## src/rtl/melody_pkg.sv

```systemverilog
// Shared types and helpers for the melody sequencer: FSM states, table entry layout,
// and the note-code sanitizer feeding the tone-divider block.
package melody_pkg;

  typedef enum logic [1:0] {StIdle, StFetch, StPlay, StGap} state_t;

  typedef struct packed {
    logic [5:0] note;
    logic [7:0] dur;
  } entry_t;

  localparam logic [5:0] REST = 6'b000000;

  // Note field 0 or octave 7 has no tone-block meaning; play it as a rest.
  function automatic logic [5:0] sanitize(input logic [5:0] note);
    if (note[2:0] == 3'd0 || note[5:3] == 3'd7) begin
      return REST;
    end
    return note;
  endfunction

endpackage

```

## src/rtl/melody_seq_tick_gen.sv

```systemverilog
// Free-running divide-by-DIV tick source; tick is high in the last cycle of each period.
module tick_gen #(
  parameter int unsigned DIV = 10
) (
  input  logic clk,
  input  logic rb,
  input  logic clr,
  output logic tick
);

  localparam int unsigned CW = (DIV > 1) ? $clog2(DIV) : 1;

  logic [CW-1:0] cnt_q, cnt_d;

  assign tick = (cnt_q == CW'(DIV - 1));

  always_comb begin
    cnt_d = cnt_q + 1'b1;
    if (clr || tick) begin
      cnt_d = '0;
    end
  end

  always_ff @(posedge clk) begin
    if (!rb) begin
      cnt_q <= '0;
    end else begin
      cnt_q <= cnt_d;
    end
  end

endmodule

```

## src/rtl/melody_seq.sv

```systemverilog
// Melody sequencer: steps through a writable (note, duration) table and drives the
// tone-divider note code, with optional inter-note gap, stop and looping.
module melody_seq
  import melody_pkg::*;
#(
  parameter int unsigned  CLK_HZ    = 50_000_000,
  parameter int unsigned  TICK_HZ   = 100,
  parameter int unsigned  LEN       = 16,
  parameter int unsigned  GAP_TICKS = 2,
  localparam int unsigned AW        = $clog2(LEN)
) (
  input  logic          clk,
  input  logic          rb,
  input  logic          start,
  input  logic          stop,
  input  logic          loop,
  input  logic          wr_en,
  input  logic [AW-1:0] wr_addr,
  input  logic [5:0]    wr_note,
  input  logic [7:0]    wr_dur,
  output logic [5:0]    comb,
  output logic          busy,
  output logic [AW-1:0] idx,
  output logic          done
);

  localparam int unsigned   TICK_DIV = CLK_HZ / TICK_HZ;
  localparam logic [AW-1:0] LAST     = AW'(LEN - 1);

  state_t        state_q, state_d;
  logic [AW-1:0] idx_q, idx_d;
  logic [5:0]    comb_q, comb_d;
  logic [7:0]    rem_q, rem_d;
  logic          done_q, done_d;
  logic          tick, clr, adv, end_seq;

  entry_t mem [LEN];
  entry_t rdata_q;

  // Read address is the next idx so the entry is ready in the FETCH cycle.
  always_ff @(posedge clk) begin
    if (wr_en) begin
      mem[wr_addr] <= '{note: wr_note, dur: wr_dur};
    end
    rdata_q <= mem[idx_d];
  end

  tick_gen #(
    .DIV(TICK_DIV)
  ) u_tick (
    .clk (clk),
    .rb  (rb),
    .clr (clr),
    .tick(tick)
  );

  always_comb begin
    state_d = state_q;
    idx_d   = idx_q;
    comb_d  = comb_q;
    rem_d   = rem_q;
    done_d  = 1'b0;
    clr     = 1'b0;
    adv     = 1'b0;
    end_seq = 1'b0;

    unique case (state_q)
      StIdle: begin
        comb_d = REST;
        if (start && !stop) begin
          idx_d   = '0;
          state_d = StFetch;
        end
      end
      StFetch: begin
        if (rdata_q.dur != 8'd0) begin
          state_d = StPlay;
          comb_d  = sanitize(rdata_q.note);
          rem_d   = rdata_q.dur;
          clr     = 1'b1;
        end else begin
          end_seq = 1'b1;
        end
      end
      StPlay: begin
        if (tick) begin
          rem_d = rem_q - 8'd1;
          if (rem_q == 8'd1) begin
            if (GAP_TICKS != 0) begin
              state_d = StGap;
              comb_d  = REST;
              rem_d   = 8'(GAP_TICKS);
              clr     = 1'b1;
            end else begin
              adv = 1'b1;
            end
          end
        end
      end
      StGap: begin
        if (tick) begin
          rem_d = rem_q - 8'd1;
          if (rem_q == 8'd1) begin
            adv = 1'b1;
          end
        end
      end
      default: state_d = StIdle;
    endcase

    if (adv) begin
      if (idx_q != LAST) begin
        idx_d   = idx_q + 1'b1;
        state_d = StFetch;
      end else begin
        end_seq = 1'b1;
      end
    end

    // Entry 0 never loops back onto itself, so an empty melody cannot spin forever.
    if (end_seq) begin
      if (loop && idx_q != '0) begin
        idx_d   = '0;
        state_d = StFetch;
      end else begin
        state_d = StIdle;
        comb_d  = REST;
        done_d  = 1'b1;
      end
    end

    if (stop && state_q != StIdle) begin
      state_d = StIdle;
      idx_d   = idx_q;
      comb_d  = REST;
      done_d  = 1'b0;
    end
  end

  always_ff @(posedge clk) begin
    if (!rb) begin
      state_q <= StIdle;
      idx_q   <= '0;
      comb_q  <= REST;
      rem_q   <= '0;
      done_q  <= 1'b0;
    end else begin
      state_q <= state_d;
      idx_q   <= idx_d;
      comb_q  <= comb_d;
      rem_q   <= rem_d;
      done_q  <= done_d;
    end
  end

  assign comb = comb_q;
  assign idx  = idx_q;
  assign done = done_q;
  assign busy = (state_q != StIdle);

endmodule

```

## config.mk

```make
export PLATFORM = ihp-sg13g2
export DESIGN_NAME = melody_seq
export DESIGN_NICKNAME = d
export VERILOG_FILES = /design/src/rtl/melody_pkg.sv /design/src/rtl/melody_seq_tick_gen.sv /design/src/rtl/melody_seq.sv
export SDC_FILE = /design/constraint.sdc
export NUM_CORES = 1
export LEC_CHECK = 0
export BUFFER_PORTS_ARGS = -buffer_cell sg13g2_buf_2
export CORE_MARGIN = 20
export CORE_UTILIZATION = 50
export CTS_CLUSTER_DIAMETER = 80
export CTS_CLUSTER_SIZE = 8
export DETAILED_ROUTE_END_ITERATION = 6
export GPL_TIMING_DRIVEN = 0
export HOLD_SLACK_MARGIN = 0.03
export PLACE_DENSITY = 0.67
export SYNTH_ARGS = -nofsm -noshare
export SYNTH_HDL_FRONTEND = slang
export SYNTH_SLANG_ARGS = --single-unit
```

## constraint.sdc

```tcl
create_clock -name clk -period 3.9 [get_ports clk]
set_clock_uncertainty 0.05 [all_clocks]
set_input_delay 0.195 -clock clk [delete_from_list [all_inputs] [get_ports clk]]
set_output_delay 0.195 -clock clk [all_outputs]
set_load 0.02 [all_outputs]
```

## ihp-sg13g2_excerpts/config.mk

```make
# Excerpt of ihp-sg13g2/config.mk
# The design's config.mk overrides what is set with ?=.
export DONT_USE_CELLS += \
sg13g2_lgcp_1 \
sg13g2_sighold \
sg13g2_slgcp_1 \
sg13g2_dfrbp_2
export CORE_MARGIN ?= 17.5
export PLACE_DENSITY ?= 0.65
export MIN_ROUTING_LAYER    ?= Metal2
export MAX_ROUTING_LAYER    ?= Metal5
```

## ihp-sg13g2_excerpts/tech.lef

```lef
# Excerpt of ihp-sg13g2/lef/sg13g2_tech.lef
LAYER Metal1
  TYPE ROUTING ;
  DIRECTION HORIZONTAL ;
  PITCH 0.42 ;
  WIDTH 0.16 ;
END Metal1
LAYER Metal2
  TYPE ROUTING ;
  DIRECTION VERTICAL ;
  PITCH 0.48 ;
  WIDTH 0.20 ;
END Metal2
LAYER Metal3
  TYPE ROUTING ;
  DIRECTION HORIZONTAL ;
  PITCH 0.42 ;
  WIDTH 0.20 ;
END Metal3
LAYER Metal4
  TYPE ROUTING ;
  DIRECTION VERTICAL ;
  PITCH 0.48 ;
  WIDTH 0.20 ;
END Metal4
LAYER Metal5
  TYPE ROUTING ;
  DIRECTION HORIZONTAL ;
  PITCH 0.42 ;
  WIDTH 0.20 ;
END Metal5
# Excerpt of ihp-sg13g2/lef/sg13g2_stdcell.lef
SITE CoreSite
  CLASS CORE ;
  SIZE 0.48 BY 3.78 ;
END CoreSite
```

## ihp-sg13g2_excerpts/setRC.tcl

```tcl
# Excerpt of ihp-sg13g2/setRC.tcl
# kohm/um and pF/um, for estimates until the routed wires are extracted.
set_layer_rc -layer Metal2 -resistance 2.53519E-03 -capacitance 1.69121E-04
set_layer_rc -layer Metal3 -resistance 1.54329E-03 -capacitance 1.82832E-04
set_layer_rc -layer Metal4 -resistance 6.31424E-04 -capacitance 1.66454E-04
set_layer_rc -layer Metal5 -resistance 6.84051E-04 -capacitance 8.57431E-05
set_wire_rc -signal -resistance 2.07259E-03 -capacitance 1.73072E-04
set_wire_rc -clock -resistance 2.48603E-03 -capacitance 1.44812E-04
```

## ihp-sg13g2_excerpts/cells.lib

```liberty
/* Parts of the Liberty data used for synthesis and timing (excerpt, values as in the source). It
   holds, for a selection of cell families, the type with the most total area after synthesis (run
   1). It also covers part of the worst setup path after synthesis (run 1). Some of that path's arcs
   have their delay table, in full. Further tables are examples, with their first few index points
   only. Other cells, attributes and tables are omitted. */
/* ihp-sg13g2/lib/sg13g2_stdcell_typ_1p20V_25C.lib */
library (sg13g2_stdcell_typ_1p20V_25C) {
  delay_model : table_lookup;
  capacitive_load_unit (1,pf);
  leakage_power_unit : "1pW";
  time_unit : "1ns";
  voltage_unit : "1V";
  nom_temperature : 25;
  nom_voltage : 1.2;
  operating_conditions (sg13g2_stdcell_typ_1p20V_25C) {
    process : 1;
    temperature : 25;
    voltage : 1.2;
  }
  lu_table_template (TIMING_DELAY_7x7ds1) {
    variable_1 : input_net_transition;
    variable_2 : total_output_net_capacitance;
  }
  power_lut_template (passive_POWER_7x1ds1) {
    variable_1 : input_transition_time;
  }
  cell (sg13g2_buf_1) {
    area : 7.2576;
    cell_leakage_power : 110.317;
    pin (X) {
      direction : "output";
      function : "A";
      max_capacitance : 0.3;
    }
    pin (A) {
      direction : "input";
      capacitance : 0.00226339;
    }
  }
  cell (sg13g2_dfrbpq_1) {
    area : 48.9888;
    cell_leakage_power : 510.516;
    pin (Q) {
      direction : "output";
      function : "IQ";
      max_capacitance : 0.3;
    }
    pin (CLK) {
      direction : "input";
      capacitance : 0.00276968;
      internal_power () {
        rise_power (passive_POWER_7x1ds1) {
          index_1 ("0.0186, 0.0966, 0.174");
          values ( \
            "0.0110468, 0.0106605, 0.0106869" \
          );
        }
      }
    }
    pin (D) {
      direction : "input";
      capacitance : 0.00141962;
    }
    pin (RESET_B) {
      direction : "input";
      capacitance : 0.00508666;
    }
    ff (IQ,IQN) {
      clear : "RESET_B'";
      clocked_on : "CLK";
      next_state : "D";
    }
  }
  cell (sg13g2_mux2_1) {
    area : 18.144;
    cell_leakage_power : 246.339;
    pin (X) {
      direction : "output";
      function : "(!S*A0)+(S*A1)";
      max_capacitance : 0.3;
    }
    pin (A0) {
      direction : "input";
      capacitance : 0.00278055;
    }
    pin (A1) {
      direction : "input";
      capacitance : 0.00288461;
    }
    pin (S) {
      direction : "input";
      capacitance : 0.00505031;
    }
  }
  cell (sg13g2_mux4_1) {
    area : 38.1024;
    pin (X) {
      direction : "output";
      function : "(A0*(!S0*!S1))+(A1*(S0*!S1))+(A2*(!S0*S1))+(A3*(S0*S1))";
      max_capacitance : 0.3;
      timing () {
        related_pin : "A3";
        timing_sense : positive_unate;
        timing_type : combinational;
        cell_fall (TIMING_DELAY_7x7ds1) {
          index_1 ("0.0186, 0.0966, 0.174, 0.3294, 0.6408, 1.263, 2.5074");
          index_2 ("0.001, 0.0234, 0.039, 0.0648, 0.108, 0.18, 0.3");
          values ( \
            "0.171646, 0.252591, 0.292632, 0.35304, 0.450289, 0.609899, 0.875172", \
            "0.202228, 0.283032, 0.323331, 0.383775, 0.480932, 0.640871, 0.905893", \
            "0.227146, 0.308496, 0.348614, 0.409296, 0.506531, 0.666243, 0.931639", \
            "0.267934, 0.351823, 0.392339, 0.453465, 0.551104, 0.710953, 0.976282", \
            "0.329568, 0.418673, 0.460433, 0.522594, 0.620875, 0.781179, 1.04643", \
            "0.412592, 0.512076, 0.556659, 0.621203, 0.719968, 0.880527, 1.14614", \
            "0.519973, 0.63789, 0.687234, 0.755539, 0.857572, 1.0203, 1.2863" \
          );
        }
      }
    }
    pin (A0) {
      direction : "input";
      capacitance : 0.0027824;
    }
    pin (A1) {
      direction : "input";
      capacitance : 0.00275974;
    }
    pin (A2) {
      direction : "input";
      capacitance : 0.00278105;
    }
    pin (A3) {
      direction : "input";
      capacitance : 0.00284281;
    }
    pin (S0) {
      direction : "input";
      capacitance : 0.00824878;
    }
    pin (S1) {
      direction : "input";
      capacitance : 0.00501805;
    }
  }
  cell (sg13g2_nor2_1) {
    area : 7.2576;
    cell_leakage_power : 82.9235;
    pin (Y) {
      direction : "output";
      function : "!(A+B)";
      max_capacitance : 0.3;
    }
    pin (A) {
      direction : "input";
      capacitance : 0.00304068;
    }
    pin (B) {
      direction : "input";
      capacitance : 0.00291906;
    }
  }
  cell (sg13g2_nor3_2) {
    area : 16.3296;
    pin (Y) {
      direction : "output";
      function : "!(A+B+C)";
      max_capacitance : 0.6;
      timing () {
        related_pin : "A";
        timing_sense : negative_unate;
        timing_type : combinational;
        cell_rise (TIMING_DELAY_7x7ds1) {
          index_1 ("0.0186, 0.0966, 0.174, 0.3294, 0.6408, 1.263, 2.5074");
          index_2 ("0.001, 0.0468, 0.078, 0.1296, 0.216, 0.36, 0.6");
          values ( \
            "0.0698204, 0.274513, 0.411829, 0.638429, 1.01783, 1.65016, 2.70379", \
            "0.0948904, 0.301871, 0.439684, 0.66699, 1.04692, 1.67923, 2.73304", \
            "0.109775, 0.323608, 0.461461, 0.688967, 1.06903, 1.70201, 2.75691", \
            "0.128533, 0.362803, 0.502901, 0.731004, 1.11134, 1.74478, 2.79978", \
            "0.149125, 0.428172, 0.57874, 0.814054, 1.19694, 1.83053, 2.88534", \
            "0.168562, 0.527175, 0.698296, 0.957682, 1.35908, 2.00138, 3.05584", \
            "0.199321, 0.666973, 0.881741, 1.18385, 1.63132, 2.31513, 3.39595" \
          );
        }
      }
    }
    pin (A) {
      direction : "input";
      capacitance : 0.00575969;
    }
    pin (B) {
      direction : "input";
      capacitance : 0.0057518;
    }
    pin (C) {
      direction : "input";
      capacitance : 0.00557185;
    }
  }
  cell (sg13g2_xnor2_1) {
    area : 14.5152;
    cell_leakage_power : 194.767;
    pin (Y) {
      direction : "output";
      function : "!(A^B)";
      max_capacitance : 0.3;
    }
    pin (A) {
      direction : "input";
      capacitance : 0.00562179;
    }
    pin (B) {
      direction : "input";
      capacitance : 0.00508831;
    }
  }
}
```

======== Use of the excerpt's cells after synthesis (run 1) ========
cells by type
  cell type                      count  area of all instances (um2)
  dfrbpq_1                       278    13,618.9
  mux2_1                         229    4,155.0
  mux4_1                         70     2,667.2
  buf_1                          58     420.9
  nor2_1                         55     399.2
  xnor2_1                        14     203.2
  nor3_2                         3      49.0
  types not in the excerpt (27)  169    1,953.6
  all cells                      876    23,467.0

======== Slew, load and delay along the worst setup path after synthesis (run 1) ========
OpenSTA, ideal clock, no wires.
start of the path
  path type ............................... register to register
  launch clock arrival .................... 0.0000 ns
arcs
  cell type  timing arc  edge in and out  input slew (ns)  output load (pF)  arc delay (ns)  arrival at the output (ns)
  dfrbpq_1   CLK -> Q    rise -> rise     0.0000           0.0169            0.1935          0.1935
  and4_1     B -> X      rise -> rise     0.0780           0.0027            0.1562          0.3497
  buf_2      A -> X      rise -> rise     0.0380           0.0128            0.0836          0.4332
  and4_1     D -> X      rise -> rise     0.0386           0.0057            0.1641          0.5974
  nand4_1    D -> Y      rise -> fall     0.0492           0.0036            0.1135          0.7108
  buf_4      A -> X      fall -> fall     0.0933           0.0242            0.1146          0.8255
  nor3_2     A -> Y      fall -> rise     0.0355           0.0117            0.1231          0.9486
  nor3_2     A -> Y      rise -> fall     0.1268           0.0058            0.0718          1.0204
  a22oi_1    B1 -> Y     fall -> rise     0.0471           0.0087            0.1144          1.1348
  buf_8      A -> X      rise -> rise     0.1149           0.0385            0.1145          1.2493
  buf_16     A -> X      rise -> rise     0.0366           0.1208            0.0885          1.3377
  mux4_1     S0 -> X     rise -> fall     0.0443           0.0028            0.2144          1.5521
  mux4_1     A3 -> X     fall -> fall     0.0379           0.0014            0.1808          1.7329
end of the path
  arrival time ............................ 1.7329 ns
  required time ........................... 3.7273 ns
  path slack .............................. 1.9944 ns

==> results by group, run 1 <==
Hold path
  – Hold depth: 2
  – Endpoint of the worst hold-timing path: mem[1][3]$_DFFE_PP_
  – Path category of the worst min-delay check: in2reg
  – Worst Hold Launch: wr_dur[3]

Synth
  – Post-synthesis instance area: between 20000 and 25000 um2
  – Primary FF master, synth: sg13g2_dfrbpq_1
  – Library cell with the highest instance count after synthesis: sg13g2_dfrbpq_1
  – Top cell type's share of synthesized area: 0.580
  – Library cell occupying the most area in the post-synthesis netlist: sg13g2_dfrbpq_1
  – Area contributors post-synth: sg13g2_dfrbpq_1 (58%), sg13g2_mux2_1 (18%), sg13g2_mux4_1 (11%), sg13g2_buf_1 (1.8%), sg13g2_nor2_1 (1.7%)
  – Cell count after synthesis: roughly 880
  – Share of the yosys chip area belonging to registers: 0.580
  – Yosys reg bits: around 280
  – Synthesis warning total: 1
  – Count of distinct cell types in the synthesized netlist: 34
  – Mean Syn Cell Area: between 20 and 30 um2
  – Commonest cells in the synthesized netlist: sg13g2_dfrbpq_1 (278), sg13g2_mux2_1 (229), sg13g2_mux4_1 (70)

Worst setup path
  – Worst-path fanout max: 8
  – Crit path arrival time: ~3.2 ns
  – WP data required: ~4 ns
  – Series of cell instances along the critical path: and4_1, buf_2, and4_1, nand4_1, buf_4, nor3_2, nor3_2, a22oi_1, buf_8, buf_16, buf_1, buf_16, buf_1, mux4_1, mux4_1
  – Startpoint types: flop
  – Launch point of the worst reg-to-reg path: u_tick.cnt_q[0]$_SDFF_PP0_
  – Reg2Reg Setup Slack: approximately 0.82 ns
  – Largest incremental delay on the critical path: ~0.45 ns
  – Register-to-Register Path Depth: 15
  – Worst reg2reg path endpoint: rdata_q[5]$_DFF_P_
  – Kind of capture point of the worst setup path: flop
  – Kind of critical path: reg2reg
  – Critical Path Slowest Stage Cell: sg13g2_buf_1

STA
  – Time the final worst path needs with I/O delays and setup: around 3.1 ns
  – Final Cycle Share: 0.790
  – Final hold vios: 0
  – Unrepaired setup endpoints after global routing: no
  – Tightest slew margin relative to the limit: 0.767
  – Final TNS setup: 0 ns
  – Number of endpoints failing setup at the final stage: 0
  – Number of slew-limit violations in the final report: 0
  – Transition time at the pin with the least slew margin: 0.584 ns
  – Achievable Freq: 0.325 GHz
  – Pins over their fanout limit: 0

Detailed routing
  – Detailed Route Iter0 Violations: ~330
  – ANT nets after route: 0
  – Drt wl/cell: between 30 and 40 um
  – Final wirelength: ~41 mm
  – Post-DR vias/cell: 5.88
  – Detailed-route via count: 7493
  – First drt pass iteration count: 4
  – Remaining DRCs: 0

Clock network
  – Clock sink total: 278
  – Post-CTS setup repair buffer count: 0
  – Post-CTS Hold Buffers: 2
  – Clock insertion delay at the later pin of the skew report: 0.31 ns
  – Worst-case clock buffer depth: 3
  – Htree depth: 3
  – TritonCTS clock tree: built
  – CTS-repair resized insts: 0
  – Cell at the root of the clock tree: sg13g2_buf_8
  – Total clock buffers created by CTS: 45
  – Clock-pin slew on the worst setup and hold paths: about 0.030 ns

Die
  – Horiz. Die Dim: between 200 and 300 um
  – Site row count: 56
  – Core region area: about 46000 um2
  – Starting density of the core: 0.512
  – Die Span Y: 257 um
  – Number of tap cells inserted: 0
  – Area of the die: around 66000 um2
  – Io pins: 36

Global route
  – GRT Util Overall: 0.0823
  – Global-route wire length before repair: 60.9 mm
  – Largest net degree at the start of global routing: 9
  – Total gr overflow: 0
  – Antenna violations before repair: 0
  – Via count of the first global-routing pass: a little over 8k

Power
  – VDD IR-drop max: between 0.004 and 0.005 V
  – LEAKAGE: between 1000 and 1500 nW
  – Power Dens Cells: between 200 and 300 nW/um2

Placed design
  – Area of placed instances: around 26000 um2
  – RePlAce Congestion: about 0.47
  – Count of port buffers added during placement: 19
  – Post-DP HPWL: between 30 and 40 mm

Final layout
  – Post-Layout Inst Area: approximately 28000 um2
  – Share of post-route cells with drive strength above 1: 0.0816
  – Relative area change from synthesis to final layout: 19.9%
  – Number of nets in the final layout: around 1.3k
  – Number of diodes added for antenna fixing: 0

Run status
  – Run status: finished clean

Job
  – Number of violations of the max-capacitance limit: 0
[metrics by stage]
stage / utilization / power [mW] / hold slack [ns] / setup slack [ns] / std cells
finish: 0.614 / 7.99 / 0.126 / 0.820 / 1275
global route: 0.614 / 8.22 / 0.107 / 0.619 / 1275
CTS: 0.614 / 8.02 / 0.102 / 0.744 / 1275
detailed placement: 0.568 / 5.45 / 0.243 / 0.760 / 1221
global placement: 0.560 / 5.42 / 0.237 / 1.57 / 1172
floorplan: - / 5.25 / 0.206 / 1.99 / 1153
[worst max-delay path: cells and delay by family, from the launching register on]
| family | cells | cell delay [ns] |
|---|---|---|
| buf+inv | 7 | 1.36 |
| simple gates | 5 | 0.70 |
| compound gates | 1 | 0.13 |
| mux | 2 | 0.49 |
| flops | 1 | 0.22 |
[layer usage]
metal | track usage | share of wire | routed length [um]
Metal2 | 0.211 | 0.56 | 23100
Metal3 | 0.126 | 0.42 | 17400
Metal4 | 0.00132 | 0.013 | 523
Metal5 | 0 | 0 | 0
[layout by cell type, fill, tap and decap left out]
| cell type | netlist | final |
|---|---|---|
| sg13g2_nor2_1 | 55 | 55 |
| sg13g2_or4_1 | 1 | 1 |
| sg13g2_nand3b_1 | 1 | 1 |
| sg13g2_tiehi | 1 | 278 |
| sg13g2_xnor2_1 | 14 | 14 |
| sg13g2_mux4_1 | 70 | 70 |
| sg13g2_buf_16 | 5 | 46 |
| sg13g2_dlygate4sd3_1 | 0 | 2 |
| sg13g2_and4_1 | 5 | 5 |
| sg13g2_o21ai_1 | 19 | 19 |
| sg13g2_nand4_1 | 5 | 5 |
| sg13g2_a21oi_1 | 8 | 8 |
| sg13g2_nor2b_1 | 4 | 4 |
| sg13g2_a22oi_1 | 13 | 13 |
| sg13g2_dfrbpq_1 | 278 | 278 |
| sg13g2_and3_1 | 1 | 1 |
| sg13g2_nor4_1 | 3 | 3 |
| sg13g2_mux2_1 | 229 | 229 |
| sg13g2_inv_1 | 12 | 13 |
| sg13g2_nor3_1 | 10 | 10 |
| sg13g2_a21o_1 | 2 | 2 |
| sg13g2_xor2_1 | 7 | 7 |
| sg13g2_buf_1 | 58 | 107 |
| sg13g2_nand2_1 | 16 | 16 |
| sg13g2_inv_2 | 1 | 1 |
| sg13g2_nand2b_1 | 9 | 9 |
| sg13g2_nor3_2 | 3 | 3 |
| sg13g2_buf_4 | 6 | 6 |
| sg13g2_a221oi_1 | 2 | 2 |
| sg13g2_buf_8 | 5 | 15 |
| sg13g2_and2_1 | 8 | 8 |
| sg13g2_or2_1 | 3 | 3 |
| sg13g2_buf_2 | 8 | 27 |
| sg13g2_nor4_2 | 6 | 6 |
| sg13g2_nand3_1 | 8 | 8 |
[registers in the layout, indices dropped and copies added (netlist names)]
name          cells
comb              6
mem             224
done              1
rdata_q          14
state_q           2
rem_q             8
u_tick.cnt_q     19
idx               4
[how the worst max path moves through the flow]
stage                               end  slack, ns                  startpoint
global placement    rdata_q[12]$_DFF_P_       1.57  u_tick.cnt_q[0]$_SDFF_PP0_
finish               rdata_q[5]$_DFF_P_       0.82  u_tick.cnt_q[0]$_SDFF_PP0_
CTS                  rdata_q[1]$_DFF_P_       0.74  u_tick.cnt_q[0]$_SDFF_PP0_
floorplan            rdata_q[0]$_DFF_P_       1.99  u_tick.cnt_q[0]$_SDFF_PP0_
global route         rdata_q[1]$_DFF_P_       0.62  u_tick.cnt_q[0]$_SDFF_PP0_
detailed placement  rdata_q[12]$_DFF_P_       0.76  u_tick.cnt_q[0]$_SDFF_PP0_
[cell families (layout without fill, tap and decap cells)]
family	after synthesis	after routing	synth area share
buf+inv	95	217	0.0425
other cells	1	278	0.000309
xor+xnor	21	21	0.0130
flops	278	278	0.580
mux	299	299	0.291
simple gates	138	138	0.0544
compound gates	44	44	0.0188
[final cells by class]
class,count,area [um2]
flip-flops and latches,278,13600
plain buffers,82,925
clock inverters,1,5.44
multi-input cells,502,8840
fillers,2121,17700
inverters,13,72.6
repair buffers,70,561
tie cells,278,2020
clock buffers,51,2100
[report_power, final]
part           total [mW]  internal, mW  switching, mW
logic               0.637         0.413          0.224
registers            4.79          4.59          0.197
clock network        2.57          1.71          0.859
No activity file was read; power rests on OpenSTA's default activity.
==> run 2, diff against run 1 <==
clock period = 2.9 ns   (was 3.9 ns; I/O delays follow)
==> run 2 against run 1 <==
Effect of this change:
- combinational power is 35% higher
- highest routed layer unchanged
- global-route usage stayed put
- largest cell class unchanged
- largest power group unchanged
- critical endpoint unchanged
- count of clock-buffer cells in the layout stayed put
==> results by group, run 2 (synthesized netlist as in run 1, its figures left out) <==
Detailed routing
  – ANT nets after route: 0 (unchanged)
  – Uppermost layer routed: Metal4
  – Detailed Route Iter0 Violations: 316 (-2.8%)
  – Sum of Metal3 wire segment lengths after detailed routing: 17.3 mm (-0.21%)
  – WL Metal2: 23.1 mm (-0.20%)
  – Detailed-route via count: 7442 (-0.68%)
  – Sum of Metal4 wire segment lengths after detailed routing: 605 um (+16%)
  – Remaining DRCs: 0 (unchanged)
  – Final wirelength: 41.0 mm (unchanged)
  – Post-DR vias/cell: 5.83 (-0.76%)
  – Drt wl/cell: 32.1 um (about the same)
  – First drt pass iteration count: 4 (unchanged)

Clock network
  – Total clock buffers created by CTS: 45 (unchanged)
  – TritonCTS clock tree: built
  – Worst-case clock buffer depth: 3 (unchanged)
  – Post-CTS setup repair buffer count: 0 (unchanged)
  – Clock insertion delay at the later pin of the skew report: 0.31 ns (about the same)
  – Clock sink total: 278 (unchanged)
  – Cell at the root of the clock tree: sg13g2_buf_8
  – Htree depth: 3 (unchanged)
  – Clock-pin slew on the worst setup and hold paths: 0.03 ns (about the same)

Final layout
  – Share of post-route cells with drive strength above 1: 0.0870 (+0.00542)
  – Registers with the most flip-flops: mem x224, u_tick.cnt_q x19, rdata_q x14
  – Number of diodes added for antenna fixing: 0 (unchanged)
  – Post-Layout Inst Area: 28200 um2 (+0.10%)
  – Filler-free cell count of the finished design: 1276 (+0.078%)
  – Footprint of the multi-input gates: 8840 um2 (unchanged)
  – Storage cell area: 13600 um2 (unchanged)
  – Largest reg by FF count: mem
  – Fillcell total: 2120 (-0.047%)
  – Number of nets in the final layout: 1295 (+0.077%)
  – Max reg flops: 224 (unchanged)
  – Relative area change from synthesis to final layout: 20.0%
  – Commonest cells after routing, fill and taps aside: sg13g2_dfrbpq_1 (278), sg13g2_tiehi (278), sg13g2_mux2_1 (229)

STA
  – Unrepaired setup endpoints after global routing: no
  – Final Cycle Share: 0.945 (+0.155)
  – Pins over their fanout limit: 0 (unchanged)
  – Number of slew-limit violations in the final report: 0 (unchanged)
  – Time the final worst path needs with I/O delays and setup: 2.74 ns (-0.341 ns)
  – Transition time at the pin with the least slew margin: 0.576 ns (-0.00768 ns)
  – Tightest slew margin relative to the limit: 0.770 (+0.00306)
  – Final Worst Setup Slack: 0.161 ns (-0.659 ns)
  – Number of endpoints failing setup at the final stage: 0 (unchanged)
  – Final hold vios: 0 (unchanged)
  – Achievable Freq: 0.365 GHz (+12%)

Power
  – Power Dens Cells: 382 nW/um2 (+34%)
  – Post-route total power: 10.8 mW (+35%)
  – LEAKAGE: 1310 nW (about the same)
  – VDD IR-drop max: 0.00606 V (+34%)

Global route
  – Largest net degree at the start of global routing: 9 (unchanged)
  – GRT Util Overall: 0.0823 (unchanged)
  – Via count of the first global-routing pass: 8155 (unchanged)
  – Total gr overflow: 0 (unchanged)
  – Antenna violations before repair: 0 (unchanged)
  – Global-route wire length before repair: 60.9 mm (about the same)

Placed design
  – Cells after DPL: 1221 (unchanged)
  – Post-DP HPWL: 31.2 mm (unchanged)
  – RePlAce Congestion: 0.466 (unchanged)
  – Count of port buffers added during placement: 19 (unchanged)
  – Post-placement worst setup slack: -0.240 ns (-1.00 ns)
  – Area of placed instances: 26000 um2 (unchanged)

Worst setup path
  – Largest incremental delay on the critical path: 0.27 ns (-0.18 ns)
  – Critical Path Slowest Stage Cell: sg13g2_buf_2
  – Cell seen most often among critical-path stages: sg13g2_buf_2
  – Crit path arrival time: 2.86 ns (-0.34 ns)
  – Register-to-Register Path Depth: 15 (unchanged)
  – WP data required: 3.02 ns (-1.00 ns)
  – Worst-path fanout max: 8 (unchanged)
  – Kind of capture point of the worst setup path: flop
  – Kind of critical path: reg2reg
  – Series of cell instances along the critical path: and4_1, buf_2, and4_1, nand4_1, buf_4, nor3_2, nor3_2, a22oi_1, buf_8, buf_16, buf_2, buf_16, buf_2, mux4_1, mux4_1
  – Startpoint types: flop

Die
  – Starting density of the core: 0.512 (unchanged)
  – Core region area: 45800 um2 (unchanged)
  – Site row count: 56 (unchanged)
  – Horiz. Die Dim: 257 um (unchanged)
  – Io pins: 36 (unchanged)
  – Number of tap cells inserted: 0 (unchanged)
  – Area of the die: 65900 um2 (unchanged)
  – Die Span Y: 257 um (unchanged)

Run status
  – Run status: finished clean

Job
  – Number of violations of the max-capacitance limit: 0 (unchanged)

Hold path
  – Path category of the worst min-delay check: in2reg
  – Hold depth: 2 (unchanged)
[run 2: cell types whose count changed in the layout (fill, tap and decap cells not counted)]
cell                  before  now
sg13g2_buf_1             107  100
sg13g2_dlygate4sd3_1       2    3
sg13g2_buf_2              27   34
[run 2: report_power, final]
group	internal [mW]	switching [mW]	total, mW
Combinational	0.556	0.302	0.859
Clock	2.30	1.16	3.46
Sequential	6.17	0.264	6.44
[run 2: worst paths after layout]
check                                  start                   to  slack [ns]
setup / recovery  u_tick.cnt_q[0]$_SDFF_PP0_   rdata_q[5]$_DFF_P_        0.16
hold reg to reg           rdata_q[8]$_DFF_P_   comb[0]$_SDFF_PP0_        0.26
hold / removal                     wr_dur[3]  mem[4][3]$_DFFE_PP_        0.07
setup reg to reg  u_tick.cnt_q[0]$_SDFF_PP0_   rdata_q[5]$_DFF_P_        0.16
[run 2: layout make-up]
cell class                 count  share of cell area
buffer                        82              0.0329
clock buffer                  51              0.0744
clock inverter                 1            0.000193
inverter                      13             0.00258
multi-input combinational    502               0.314
sequential                   278               0.483
tie                          278              0.0716
timing repair buffer          71              0.0209
[run 2: through the flow]
step	utilization	TNS, ns	hold WS [ns]
finish	0.615	0	0.0749
global route	0.615	0	0.0574
CTS	0.615	0	0.0523
detailed placement	0.568	-2.41	0.243
global placement	0.560	0	0.237
floorplan	-	0	0.156
[run 2: timing repair]
item,4_1_cts,5_1_grt
setup endpoints to repair,13,13
gates resized for setup,4,3
hold buffers,3,0
endpoints found under the hold margin,4,0
[run 2: layer usage]
metal   up-vias  track usage
Metal3       70        0.126
Metal4        0      0.00132
Metal2     3368        0.211
Metal5        -            0
Metal1     4004            -
[run 2: worst max-delay path: cells and delay by family, from the launching register on]
family | cells | cell delay [ns]
muxes | 2 | 0.46
DFF | 1 | 0.22
and+or+nand+nor | 5 | 0.70
buffers and inverters | 7 | 1.04
AOI/OAI and AO/OA | 1 | 0.13
==> run 3, diff against run 2 <==
ABC_AREA = 1   (was not set)
==> run 3 against run 2 <==
Effect of this change:
- sequential power down 2%
- count of clock-buffer cells in the layout down 2
- routed wire length up 58%
- clock power down 2%
==> results by group, run 3 <==
Run status
  – Run status: finished clean

Synth
  – Commonest cells in the synthesized netlist: sg13g2_dfrbpq_1 (278), sg13g2_nand2_1 (277), sg13g2_nand3_1 (264)
  – Library cell with the highest instance count after synthesis: sg13g2_dfrbpq_1
  – Synthesis warning total: 1 (unchanged)
  – Primary FF master, synth: sg13g2_dfrbpq_1
  – Mean Syn Cell Area: 15.4 um2 (-43%)
  – Count of distinct cell types in the synthesized netlist: 29 (-15%)
  – Top cell type's share of synthesized area: 0.533 (-0.0469)
  – Main combinational cell family by area after synthesis: simple AND/OR/NAND/NOR gates
  – Area contributors post-synth: sg13g2_dfrbpq_1 (53%), sg13g2_nand3_1 (9.4%), sg13g2_nand2_1 (7.9%), sg13g2_o21ai_1 (7.8%), sg13g2_nand2b_1 (3.7%)
  – Multiplexer fraction of the synthesized cell area: 0 (-0.291)
  – Simple-Gate Fraction of Synth Area: 0.286 (+0.232)
  – Share of the synthesized area in compound gates (AO/OA/AOI/OAI): 0.0978 (+0.0791)
  – Cell count after synthesis: 1662 (+90%)
  – Share of the yosys chip area belonging to registers: 0.533 (-0.0469)
  – Yosys reg bits: 278 (unchanged)
  – Library cell occupying the most area in the post-synthesis netlist: sg13g2_dfrbpq_1
  – Post-synthesis instance area: 25500 um2 (+8.8%)
  – Xor/xnor share of the synthesized area: 0.00171 (-0.0113)

Detailed routing
  – Final wirelength: 64.9 mm (+58%)
  – Detailed Route Iter0 Violations: 849 (+170%)
  – Drt wl/cell: 30.0 um (-6.5%)
  – First drt pass iteration count: 5 (+1)
  – ANT nets after route: 0 (unchanged)
  – Remaining DRCs: 0 (unchanged)
  – Detailed-route via count: 12.9k (+73%)
  – Post-DR vias/cell: 5.95 (+2.0%)

Die
  – Starting density of the core: 0.507 (-0.00465)
  – Number of tap cells inserted: 0 (unchanged)
  – Io pins: 36 (unchanged)
  – Die Span Y: 266 um (+3.6%)
  – Core region area: 50300 um2 (+9.8%)
  – Site row count: 59 (+5.4%)
  – Area of the die: 70700 um2 (+7.4%)
  – Horiz. Die Dim: 266 um (+3.6%)

Placed design
  – Area of placed instances: 28700 um2 (+11%)
  – Count of port buffers added during placement: 34 (+15)
  – RePlAce Congestion: 0.517 (+11%)
  – Post-DP HPWL: 52.2 mm (+67%)

Clock network
  – Worst-case clock buffer depth: 3 (unchanged)
  – Clock-pin slew on the worst setup and hold paths: 0.03 ns (about the same)
  – TritonCTS clock tree: built
  – Total clock buffers created by CTS: 44 (-2.2%)
  – Clock sink total: 278 (unchanged)
  – Clock insertion delay at the later pin of the skew report: 0.31 ns (about the same)
  – Htree depth: 3 (unchanged)
  – Cell at the root of the clock tree: sg13g2_buf_8

Worst setup path
  – Cell seen most often among critical-path stages: sg13g2_nand2_1
  – Startpoint types: flop
  – Register-to-Register Path Depth: 19 (+4)
  – Kind of critical path: reg2reg
  – Worst path depth: 19 (+4)
  – WP data required: 3.02 ns (about the same)
  – Cell family with the largest share of critical-path delay: simple AND/OR/NAND/NOR gates
  – Buffers plus inverters on the worst setup path: 6 (-1)
  – Worst-path fanout max: 8 (unchanged)
  – Largest incremental delay on the critical path: 0.24 ns (-0.03 ns)
  – Kind of capture point of the worst setup path: flop
  – Series of cell instances along the critical path: buf_8, inv_1, nor2_1, nand2_1, nor2_2, nand2_1, nor3_1, a21oi_1, a21oi_1, nand2_1, nand2_1, buf_4, buf_1, buf_4, buf_1, nand3_1, nand3_1, nand3_1, nand2_1
  – Crit path arrival time: 2.83 ns (-0.03 ns)
  – Critical Path Slowest Stage Cell: sg13g2_buf_1

Final layout
  – Number of diodes added for antenna fixing: 0 (unchanged)
  – Footprint of the multi-input gates: 9840 um2 (+11%)
  – Share of post-route cells with drive strength above 1: 0.0740 (-0.0130)
  – Registers with the most flip-flops: mem x224, u_tick.cnt_q x19, rdata_q x14
  – Relative area change from synthesis to final layout: 21.6%
  – Post-Layout Inst Area: 31000 um2 (+10%)
  – Fillcell total: 2699 (+27%)
  – Number of nets in the final layout: 2181 (+68%)
  – Commonest cells after routing, fill and taps aside: sg13g2_dfrbpq_1 (278), sg13g2_tiehi (278), sg13g2_nand2_1 (277)
  – Largest reg by FF count: mem
  – Post-route core utilization: 0.617 (+0.00221)
  – Storage cell area: 13600 um2 (unchanged)
  – Max reg flops: 224 (unchanged)

STA
  – Number of slew-limit violations in the final report: 0 (unchanged)
  – Final TNS setup: 0 ns (unchanged)
  – Achievable Freq: 0.369 GHz (+1.1%)
  – Final hold vios: 0 (unchanged)
  – Unrepaired setup endpoints after global routing: no
  – Final Cycle Share: 0.934 (-0.0106)
  – Transition time at the pin with the least slew margin: 0.382 ns (-0.194 ns)
  – Tightest slew margin relative to the limit: 0.848 (+0.0775)
  – Pins over their fanout limit: 0 (unchanged)
  – Time the final worst path needs with I/O delays and setup: 2.71 ns (-0.0307 ns)
  – Number of endpoints failing setup at the final stage: 0 (unchanged)

Power
  – Net switching share of the total power: 0.180 (+0.0201)
  – Net load switching power: 1.93 mW (+12%)
  – VDD IR-drop max: 0.00673 V (+11%)
  – Combinational fraction of design power: 0.095 (+0.015)
  – Portion of total power attributed to the clock network: 0.316 (-0.005)
  – Power Dens Cells: 345 nW/um2 (-9.5%)
  – Sequential group share of total power: 0.589 (-0.010)
  – Post-route total power: 10.7 mW (-0.32%)
  – LEAKAGE: 1370 nW (+4.2%)
  – Internal cell power: 8.78 mW (-2.7%)

Hold path
  – Path category of the worst min-delay check: in2reg
  – Hold depth: 5 (+3)

Global route
  – Total gr overflow: 0 (unchanged)
  – GRT Util Overall: 0.121 (+0.0385)
  – Metal2 usage in global routing: 0.289 (+0.0776)
  – Largest net degree at the start of global routing: 9 (unchanged)
  – Antenna violations before repair: 0 (unchanged)
  – Global-route wire length before repair: 95.2 mm (+56%)
  – Via count of the first global-routing pass: 12.7k (+55%)
  – Most used routing layer in global routing: Metal2
  – GR Metal4 Demand/Resource: 0.00861 (+0.00729)
  – Global routing usage on Metal3: 0.196 (+0.0699)

Job
  – Number of violations of the max-capacitance limit: 0 (unchanged)
## run 3: kinds of logic after synthesis
logic type	after synthesis
AO/OA/AOI/OAI	272
buffers and inverters	261
XOR/XNOR	3
other	1
AND/OR/NAND/NOR	847
flip-flops	278
## run 3: what timing repair did
| action | CTS | global route |
|---|---|---|
| gates resized for setup | 1 | 5 |
| setup buffers | 0 | 2 |
| hold buffers | 13 | 0 |
| endpoints found under the setup margin | 1 | 5 |
| endpoints found under the hold margin | 28 | 0 |
| pin swaps | 0 | 3 |
## run 3: cell type report
| class | instances | share of cell area |
|---|---|---|
| clock buffer | 49 | 0.0653 |
| multi-input combinational | 1122 | 0.317 |
| sequential | 278 | 0.439 |
| timing repair buffer | 172 | 0.0470 |
| tie | 278 | 0.0650 |
| inverter | 128 | 0.0225 |
| buffer | 133 | 0.0440 |
| clock inverter | 2 | 0.000351 |
## run 3: worst paths after layout
path                              startpoint                          to  slack [ns]
hold / removal                          loop             done$_SDFF_PP0_        0.09
hold reg to reg   u_tick.cnt_q[0]$_SDFF_PP0_  u_tick.cnt_q[0]$_SDFF_PP0_        0.23
setup / recovery       rem_q[0]$_SDFFE_PN0P_         rdata_q[12]$_DFF_P_        0.19
setup reg to reg       rem_q[0]$_SDFFE_PN0P_         rdata_q[12]$_DFF_P_        0.19
## run 3: tightest hold or removal path, delay by kind of cell
family / cells / cell delay, ns
simple gates: 2 / 0.13
buf+inv: 2 / 0.08
compound gates: 1 / 0.06
## run 3: routing by layer
metal   part of all wire  routed length [um]
Metal3              0.45               29400
Metal4             0.064                4140
Metal5            0.0016                 101
Metal2              0.48               31300
## run 3: per-stage QoR
stage | std cells | hold WS (ns) | setup WS (ns)
4_1_cts | 2160 | 0.0611 | 0.0928
3_5_place_dp | 2096 | 0.228 | 0.0128
6_report | 2162 | 0.0943 | 0.191
3_3_place_gp | 1973 | 0.223 | 0.561
2_1_floorplan | 1939 | 0.194 | 1.21
5_1_grt | 2162 | 0.0853 | 0.0179
## run 3: power groups by stage
stage / clock (mW) / combinational (mW) / sequential [mW]
final: 3.39 / 1.01 / 6.31
after floorplan: 0 / 0.751 / 6.26
after global placement: 0 / 0.930 / 6.32
after global routing: 3.54 / 1.14 / 6.35
after detailed placement: 0 / 0.978 / 6.35
after CTS: 3.40 / 0.996 / 6.31
